<file path="src/rtl/refr_row_sequencer.sv">
// Turns per-cycle refresh grants into bank+row refresh commands, paces rounds
// with an interval timer, throttles the scheduler and counts late rounds.
module refr_row_sequencer #(
  parameter int NUMRBNK = 4,
  parameter int BITRBNK = 2,
  parameter int NUMRROW = 64,
  parameter int BITRROW = 6,
  parameter int REFRINT = 256,
  parameter int BITRINT = 8
) (
  input  logic               clk,
  input  logic               rst,
  input  logic               prefr,
  input  logic [BITRBNK-1:0] prfbadr,
  output logic               norefr,
  output logic               rrefr,
  output logic [BITRBNK-1:0] rrfbadr,
  output logic [BITRROW-1:0] rrfradr,
  output logic               rlate,
  output logic [7:0]         rlatecnt
);

  logic [BITRINT-1:0] timer_reg;
  logic [NUMRBNK-1:0] done_reg;
  logic [BITRROW-1:0] rowptr_reg [NUMRBNK];
  logic [NUMRBNK-1:0] hit;
  logic [NUMRBNK-1:0] fin;
  logic [31:0]        badr_ext;
  logic               acc;
  logic               tick;
  logic [BITRROW-1:0] sel_row;

  logic               s1_vld_reg;
  logic [BITRBNK-1:0] s1_bank_reg;
  logic [BITRROW-1:0] s1_row_reg;

  // Throttle comes straight from the bitmap flops, never from prefr.
  assign norefr   = &done_reg;
  assign badr_ext = 32'(prfbadr);
  assign acc      = prefr && !norefr && (badr_ext < 32'(NUMRBNK));
  assign tick     = (timer_reg == BITRINT'(REFRINT - 1));
  assign fin      = done_reg | hit;

  generate
    for (genvar gi = 0; gi < NUMRBNK; gi++) begin : g_hit
      assign hit[gi] = acc && (badr_ext == 32'(gi));
    end
  endgenerate

  always_comb begin
    sel_row = '0;
    for (int i = 0; i < NUMRBNK; i++) begin
      if (hit[i]) sel_row = rowptr_reg[i];
    end
  end

  always_ff @(posedge clk) begin
    if (rst) begin
      for (int i = 0; i < NUMRBNK; i++) rowptr_reg[i] <= '0;
    end else begin
      for (int i = 0; i < NUMRBNK; i++) begin
        if (hit[i]) begin
          rowptr_reg[i] <= (rowptr_reg[i] == BITRROW'(NUMRROW - 1)) ?
                           '0 : rowptr_reg[i] + 1'b1;
        end
      end
    end
  end

  always_ff @(posedge clk) begin
    if (rst) begin
      timer_reg   <= '0;
      done_reg    <= '0;
      rlate       <= 1'b0;
      rlatecnt    <= '0;
      s1_vld_reg  <= 1'b0;
      s1_bank_reg <= '0;
      s1_row_reg  <= '0;
      rrefr       <= 1'b0;
      rrfbadr     <= '0;
      rrfradr     <= '0;
    end else begin
      timer_reg <= tick ? '0 : timer_reg + 1'b1;
      // A tick-cycle accept counts for the ending round but its done bit is dropped.
      done_reg  <= tick ? '0 : fin;
      rlate     <= tick && !(&fin);
      if (tick && !(&fin) && (rlatecnt != 8'hff)) rlatecnt <= rlatecnt + 8'd1;

      s1_vld_reg  <= acc;
      s1_bank_reg <= prfbadr;
      s1_row_reg  <= sel_row;
      rrefr       <= s1_vld_reg;
      rrfbadr     <= s1_bank_reg;
      rrfradr     <= s1_row_reg;
    end
  end

endmodule

</file>
<file path="config.mk">
export PLATFORM = asap7
export DESIGN_NAME = refr_row_sequencer
export DESIGN_NICKNAME = d
export VERILOG_FILES = /design/src/rtl/refr_row_sequencer.sv
export SDC_FILE = /design/constraint.sdc
export NUM_CORES = 1
export LEC_CHECK = 0
export BUFFER_PORTS_ARGS = -buffer_cell BUFx2_ASAP7_75t_R
export CAP_MARGIN = 10
export CORE_UTILIZATION = 59
export CORNER = BC
export DETAILED_ROUTE_END_ITERATION = 12
export HOLD_SLACK_MARGIN = 3.0
export PLACE_DENSITY_LB_ADDON = 0.05
export SLEW_MARGIN = 30
export SYNTH_ARGS = -nofsm -noshare
export SYNTH_HDL_FRONTEND = slang
export SYNTH_SLANG_ARGS = --single-unit
</file>
<file path="constraint.sdc">
# times in ps, capacitances in fF
create_clock -name clk -period 240 [get_ports clk]
set_input_delay 0 -clock clk [delete_from_list [all_inputs] [get_ports clk]]
set_output_delay 0 -clock clk [all_outputs]
set_load 2 [all_outputs]
</file>
==> out/metrics.yaml, run 1 <==
drv_cap: 0
final_layout_size_suffix_gt1_frac: 0.368
synth_cell_types: 33
vias: 2451
intPower_mw: 0.681
clock_sinks: 63
hold_viol_final: 0
critPathArrivalTime_ps: 243
cts_resized: 0
clockBufferDepth: 2
grt-ovfl-total: 0
place_congestion: 0.512
wl_um: 583
yosys_warnings: 1
min_path_type: "input pin to flip-flop"
avgSynthCellArea_um2: 0.139
fp.dieArea_um2: 105
syn_area_um2: 40.3
cp-start-kind: "flip-flop"
grt_pass1_wl_mm: 1.02
clkLatencyLatePin_ps: 45
setup_ws_ps: 35.7
dp_slack_ps: 34.6
n_antenna_cell: 0
tns_ps: 0
root_buffer: "BUFx2"
wl_m3_um: 259
fin_skew_ps: 3.66
drc: 0
share_comb_of_total_power: 0.057
worst_pin_slew_ps: 83.8
fp.coreArea_um2: 66.5
cts_setup_buffers: 0
min_period_over_period: 0.851
status: "finished, final reports clean"
hold_ws_ps: 4.19
grt_pass1_vias: 2350
relSlewSlack: 0.738
power.switching_fraction: 0.213
die_w_um: 10.3
htreeDepth: 3
post-route-util: 0.684
ctsHoldBuffers: 11
cp-end-kind: "flip-flop"
vdd_ir_drop_max_v: 0.00603
placedCellCount: 359
crit_required_ps: 278
final_nets: 326
dp_hpwl_um: 404
grt_usage: 0.0725
synthesis.nets: 296
num_io_pins: 24
layout_min_cycle_time_ps: 204
mostFrequentLayoutCells: "DFFHQNx1 (63), BUFx2 (43), INVx1 (25)"
rsz0062_at_grt: "false"
final_common_cell: "DFFHQNx1"
top_layer_used: "M5"
power_frac_seq: 0.473
synth-seq-cells: 63
io_buffers: 23
wl_m4_um: 37
r2r_setup_slack_ps: 36
cts_buffers: 9
power.switching_mw: 0.185
placementRows: 30
area_delta_synth_final_pct: 12.8
setup_violations: 0
ant_nets: 0
leakage_nw: 28.5
slew_viol_final: 0
drtPass1Iterations: 3
m2Wirelength_um: 265
crit_type: "flip-flop to flip-flop"
power_frac_clock: 0.469
drt_iter0_markers: 49
seq_area_frac_synth: 0.456
via_per_inst: 6.35
cts_tree: "done"
path_max_fanout: 11
clk_pin_slew_worst_paths_ps: 24
power_density_nw_per_um2: 19000
wire_per_inst_um: 1.51
final-instance-count-excl-fill: 386
grt_start_max_net_pins: 42
synth_cells: 291
clock.fmax_mhz: 4900
die_h_um: 10.3
start_util: 0.607
largest_reg_flops: 24
## metrics by stage
stage	total power [mW]	instance area [um2]
2_1_floorplan	0.470	40.3
3_3_place_gp	0.471	42.3
3_5_place_dp	0.472	42.3
4_1_cts	0.868	45.5
5_1_grt	0.884	45.5
6_report	0.866	45.5
## synth_stat cells
library cell	count	area, um2
BUFx12f	1	0.262
AO21x1	11	0.962
INVx3	1	0.0729
AO32x2	1	0.131
XNOR2x2	3	0.481
BUFx3	3	0.262
OA211x2	2	0.233
XOR2x1	1	0.175
BUFx6f	2	0.292
NAND2x2	1	0.146
NAND2x1	12	1.05
OR2x2	9	0.787
NAND3x1	2	0.321
OA21x2	5	0.510
OA222x2	5	0.875
AND5x1	1	0.117
AND4x1	5	0.510
AND2x2	24	2.10
NOR2x1	23	2.01
OR4x2	1	0.117
BUFx4f	1	0.117
OR5x1	3	0.350
OA33x2	1	0.146
DFFHQNx1	63	18.4
XOR2x2	12	1.92
OR4x1	13	1.33
AOI21x1	10	1.17
OAI21x1	4	0.467
BUFx2	9	0.656
INVx1	25	1.09
OR3x1	11	0.962
AND3x2	4	0.408
AND3x1	22	1.92
## power groups by stage
stage	registers (mW)	clock network (mW)	logic, mW
CTS	0.410	0.409	0.0496
finish	0.410	0.406	0.0495
global placement	0.426	0	0.0454
floorplan	0.425	0	0.0444
detailed placement	0.426	0	0.0457
global route	0.411	0.421	0.0518
## critical path: stages, from the launching register on
cell	delay, ps
DFFHQNx1	51
OR4x1	40
NOR2x1	30
AND5x1	38
AO21x1	16
AND3x2	20
## cells by family after synthesis
logic type / after synthesis / share of synthesized area
xor+xnor: 16 / 0.0640
flops: 63 / 0.456
buf+inv: 42 / 0.0683
compound gates: 39 / 0.111
simple gates: 131 / 0.301
## area by class of cell
class                           instances  area [um2]
Tap cell                               60        1.75
Sequential cell                        63        18.4
Clock buffer                           15        2.35
Inverter                               26        1.17
Fill cell                             369        21.0
Clock inverter                          1      0.0729
Multi-Input combinational cell        186        19.2
Timing Repair Buffer                   35        2.57
## worst paths after layout
kind	from	to	cells past startpoint
max	timer_reg[0]	rlatecnt[4]	5
min	prfbadr[1]	s1_bank_reg[1]	4
max reg2reg	timer_reg[0]	rlatecnt[4]	5
min reg2reg	s1_row_reg[2]	rrfradr[2]	1
## routing by layer
layer	vias to the layer above	track usage
M1	1042	-
M5	0	0.0343
M2	1291	0.170
M3	96	0.132
M6	0	0
M4	22	0.0210
M7	-	0
No activity file was read; power rests on OpenSTA's default activity.
==> run 2, diff against run 1 <==
--- a/config.mk
+++ b/config.mk
@@ -7,7 +7,9 @@
 export LEC_CHECK = 0
 export BUFFER_PORTS_ARGS = -buffer_cell BUFx2_ASAP7_75t_R
 export CAP_MARGIN = 10
-export CORE_UTILIZATION = 59
+export CELL_PAD_IN_SITES_DETAIL_PLACEMENT = 1
+export CELL_PAD_IN_SITES_GLOBAL_PLACEMENT = 2
+export CORE_UTILIZATION = 40
 export CORNER = BC
 export DETAILED_ROUTE_END_ITERATION = 12
 export HOLD_SLACK_MARGIN = 3.0
@@ -16,3 +18,4 @@
 export SYNTH_ARGS = -nofsm -noshare
 export SYNTH_HDL_FRONTEND = slang
 export SYNTH_SLANG_ARGS = --single-unit
+export TNS_END_PERCENT = 5
==> out/metrics.yaml, run 2 (synthesis gave the netlist of run 1 again) <==
final_common_cell: "DFFHQNx1"
clock_sinks: 63
grt_pass1_vias: 2404
cts_tree: "done"
fp.dieArea_um2: 145
cp-end-kind: "flip-flop"
vdd_ir_drop_max_v: 0.00519
root_buffer: "BUFx2"
grt_start_max_net_pins: 24
critPathArrivalTime_ps: 249
post-route-util: 0.469
status: "finished, final reports clean"
clk_pin_slew_worst_paths_ps: 27
slew_viol_final: 0
htreeDepth: 3
die_h_um: 12.0
clock.fmax_mhz: 4740
dp_hpwl_um: 473
min_path_type: "input pin to flip-flop"
ant_nets: 0
worst_pin_slew_ps: 106
wire_per_inst_um: 1.70
m2_usage: 0.153
clockBufferDepth: 2
drc: 0
tns_ps: 0
leakage_nw: 28.2
cts_setup_buffers: 0
crit_required_ps: 278
clkLatencyLatePin_ps: 46
num_io_pins: 24
place_congestion: 0.534
use_m4: 0.0187
ctsHoldBuffers: 9
final_nets: 325
drv_cap: 0
relSlewSlack: 0.669
final_layout_size_suffix_gt1_frac: 0.366
rsz0062_at_grt: "false"
start_util: 0.415
power_density_nw_per_um2: 18100
vias: 2470
grt-ovfl-total: 0
cts_resized: 0
regArea_um2: 18.4
grt_pass1_wl_mm: 1.14
top_usage_layer: "M2"
cp-start-kind: "flip-flop"
placementRows: 36
hold_viol_final: 0
fp.coreArea_um2: 97.1
n_antenna_cell: 0
crit_type: "flip-flop to flip-flop"
largest_reg_flops: 24
wl_m4_um: 31
setup_violations: 0
grt_usage: 0.0601
wl_m3_um: 298
cts_buffers: 9
io_buffers: 23
fin_skew_ps: 4.07
die_w_um: 12.0
wl_um: 674
drt_iter0_markers: 82
area_delta_synth_final_pct: 12.9
via_per_inst: 6.22
mostFrequentLayoutCells: "DFFHQNx1 (63), BUFx2 (41), INVx1 (25)"
n_fill_cell: 631
use_m3: 0.102
layout_min_cycle_time_ps: 211
min_period_over_period: 0.879
multi_input_area_um2: 19.2
path_max_fanout: 11
drtPass1Iterations: 4
m2Wirelength_um: 326
-- run 2: path summary, 6_finish.rpt --
path | start | endpoint | slack, ps | cells after the start
worst min-delay path | prfbadr[1] | done_reg[1] | 5 | 4
worst max register to register | timer_reg[0] | rlatecnt[4] | 29 | 5
worst min register to register | s1_row_reg[3] | rrfradr[3] | 30 | 1
worst max-delay path | timer_reg[0] | rlatecnt[4] | 29 | 5
-- run 2: critical path, stage by stage (launching register included) --
cell and delay, ps:
DFFHQNx1 52, OR4x1 42, NOR2x1 32, AND5x1 38, AO21x1 16, AND3x2 20
-- run 2: layer usage --
metal / up-vias / part of all wire
M7: - / 0
M6: 0 / 0
M5: 0 / 0.025
M4: 18 / 0.046
M3: 73 / 0.44
M2: 1338 / 0.48
M1: 1041 / -
-- run 2: through the flow --
step           setup slack [ps]  instance area, um2  hold slack, ps  total power [mW]  instances
2_1_floorplan              49.9                40.3            15.1             0.470        291
4_1_cts                    30.2                45.5            3.46             0.830        397
5_1_grt                    22.2                45.5            3.59             0.847        397
3_3_place_gp               34.3                42.7            22.4             0.473        372
6_report                   29.0                45.5            5.46             0.824        397
3_5_place_dp               30.6                42.7            22.5             0.473        372
-- run 2: layout make-up --
class,count,area share
multi-input cells,186,0.422
flip-flops and latches,63,0.404
repair buffers,34,0.0564
well taps,72,0.0461
clock buffers,12,0.0388
inverters,26,0.0256
clock inverters,4,0.00769
-- run 2: where the power goes --
part | internal, mW | switching (mW) | leakage (nW)
logic | 0.0231 | 0.0272 | 16.1
clock network | 0.200 | 0.164 | 1.79
registers | 0.402 | 0.00788 | 10.3
total | 0.626 | 0.199 | 28.2
==> run 3, diff against run 2 <==
--- a/config.mk
+++ b/config.mk
@@ -5,6 +5,7 @@
 export SDC_FILE = /design/constraint.sdc
 export NUM_CORES = 1
 export LEC_CHECK = 0
+export ABC_AREA = 1
 export BUFFER_PORTS_ARGS = -buffer_cell BUFx2_ASAP7_75t_R
 export CAP_MARGIN = 10
 export CELL_PAD_IN_SITES_DETAIL_PLACEMENT = 1
==> out/metrics.yaml, run 3 <==
leakage_nw: 29.9
grt-ovfl-total: 0
syn_area_um2: 44.0
ant_nets: 0
synth_area_leader_cell: "DFFHQNx1"
fp.coreArea_um2: 107
fp.dieArea_um2: 156
clockBufferDepth: 2
synth_cells: 326
mostFrequentLayoutCells: "DFFHQNx1 (63), INVx1 (60), BUFx2 (45)"
via_per_inst: 5.76
avgSynthCellArea_um2: 0.135
slew_viol_final: 0
final-instance-count-excl-fill: 447
wire_per_inst_um: 1.59
grt_usage: 0.0630
clkLatencyLatePin_ps: 46
io_buffers: 23
fin_skew_ps: 3.59
top_usage_layer: "M2"
dp_slack_ps: 30.5
critPathArrivalTime_ps: 244
cts_buffers: 9
n_fill_cell: 696
largest_reg_flops: 24
rsz0062_at_grt: "false"
use_m4: 0.0233
num_io_pins: 24
synth_common_cells: "DFFHQNx1 (63), INVx1 (60), NOR2x1 (32)"
status: "finished, final reports clean"
placedCellCount: 422
critPathSlowestCell: "DFFHQNx1"
grt_start_max_net_pins: 21
crit_type: "flip-flop to flip-flop"
yosys_warnings: 1
vdd_ir_drop_max_v: 0.00415
htreeDepth: 3
synthesis.nets: 331
cts_tree: "done"
synthArstFlopShare: 0
placementRows: 38
cp-end-kind: "flip-flop"
grt_pass1_wl_mm: 1.22
clock_sinks: 63
drv_cap: 0
final_layout_size_suffix_gt1_frac: 0.321
use_m3: 0.117
worst_pin_slew_ps: 73.3
clk_pin_slew_worst_paths_ps: 23
synth_top_area_frac: 0.417
total_power_mw: 0.792
cp_top_family: "simple AND/OR/NAND/NOR gates"
drtPass1Iterations: 3
drt_iter0_markers: 29
vias: 2575
n_antenna_cell: 0
netlist_top_cells_area: "DFFHQNx1 (42%), NOR2x1 (6.4%), INVx1 (6.0%)"
final_common_cell: "DFFHQNx1"
grt_pass1_vias: 2644
relSlewSlack: 0.771
start_util: 0.412
clock.fmax_mhz: 4850
wl_m4_um: 42
synth-seq-cells: 63
place_congestion: 0.498
synth_cell_types: 26
root_buffer: "BUFx2"
area_delta_synth_final_pct: 13.1
cts_setup_buffers: 0
m2Wirelength_um: 319
setup_ws_ps: 33.8
crit_required_ps: 277
min_period_over_period: 0.859
worstPathCellList: "NOR2x1 -> AOI21x1 -> NAND2x1 -> NOR2x1 -> OAI21x1 -> NAND2x1 -> OA21x2"
dp_hpwl_um: 524
seq_area_frac_synth: 0.417
cp_slowest_stage_delay_ps: 43
hold_viol_final: 0
layout_min_cycle_time_ps: 206
setup_violations: 0
timing.critical_path.buf_inv: 0
drc: 0
cp-start-kind: "flip-flop"
die_w_um: 12.5
final_nets: 373
path_max_fanout: 10
die_h_um: 12.5
wl_m3_um: 324
yosysMostFrequentCell: "DFFHQNx1"
power_density_nw_per_um2: 15900
min_path_type: "input pin to flip-flop"
m2_usage: 0.142
tns_ps: 0
ys.flop_type: "DFFHQNx1"
wl_um: 711
[run 3: path summary, 6_finish.rpt]
| kind | start | endpoint | slack, ps | depth (start not counted) |
|---|---|---|---|---|
| worst max-delay path | done_reg[1] | rowptr_reg[3][0] | 34 | 7 |
| worst min-delay path | prfbadr[0] | s1_bank_reg[0] | 7 | 6 |
| worst max register to register | done_reg[1] | rowptr_reg[3][0] | 34 | 7 |
| worst min register to register | s1_row_reg[2] | rrfradr[2] | 30 | 1 |
[run 3: kinds of logic (layout without fill, tap and decap cells)]
kind of cell	count (synthesis)	after routing	share of synthesized area
buffers and inverters	68	113	0.0725
flip-flops	63	63	0.417
XOR/XNOR	16	16	0.0583
AND/OR/NAND/NOR	111	111	0.272
AO/OA/AOI/OAI	68	68	0.180
[run 3: routing by layer]
| layer | vias up | part of all wire |
|---|---|---|
| M3 | 67 | 0.46 |
| M1 | 1123 | - |
| M4 | 25 | 0.059 |
| M5 | 0 | 0.034 |
| M6 | 0 | 0 |
| M7 | - | 0 |
| M2 | 1360 | 0.45 |
[run 3: per-stage QoR]
step | hold WS, ps | area (um2) | utilization
after detailed placement | 21.1 | 47.7 | 0.447
final | 6.73 | 49.8 | 0.466
after global placement | 21.1 | 47.7 | 0.447
after CTS | 4.33 | 49.8 | 0.466
after floorplan | 2.20 | 44.0 | -
after global routing | 3.55 | 49.8 | 0.466
[run 3: cell type report]
class | count | area (um2) | share of cell area
Clock buffer | 14 | 1.27 | 0.0255
Inverter | 62 | 2.74 | 0.0550
Multi-Input combinational cell | 195 | 22.5 | 0.451
Sequential cell | 63 | 18.4 | 0.369
Tap cell | 76 | 2.22 | 0.0445
Timing Repair Buffer | 37 | 2.74 | 0.0550
[run 3: power breakdown]
group	switching [mW]	internal [mW]	total, mW
registers	0.0264	0.423	0.450
logic	0.0458	0.0520	0.0978
clock network	0.137	0.108	0.245
total	0.209	0.583	0.792
[run 3: tightest hold or removal path, stage by stage]
cell and delay (ps):
BUFx2 10, BUFx2 15, BUFx2 14, INVx1 6, BUFx2 13, NOR2x1 6
[run 3: timing repair]
item / CTS / global route
hold buffers: 11 / 0
endpoints found under the hold margin: 24 / 0
resized for setup: 0 / 0
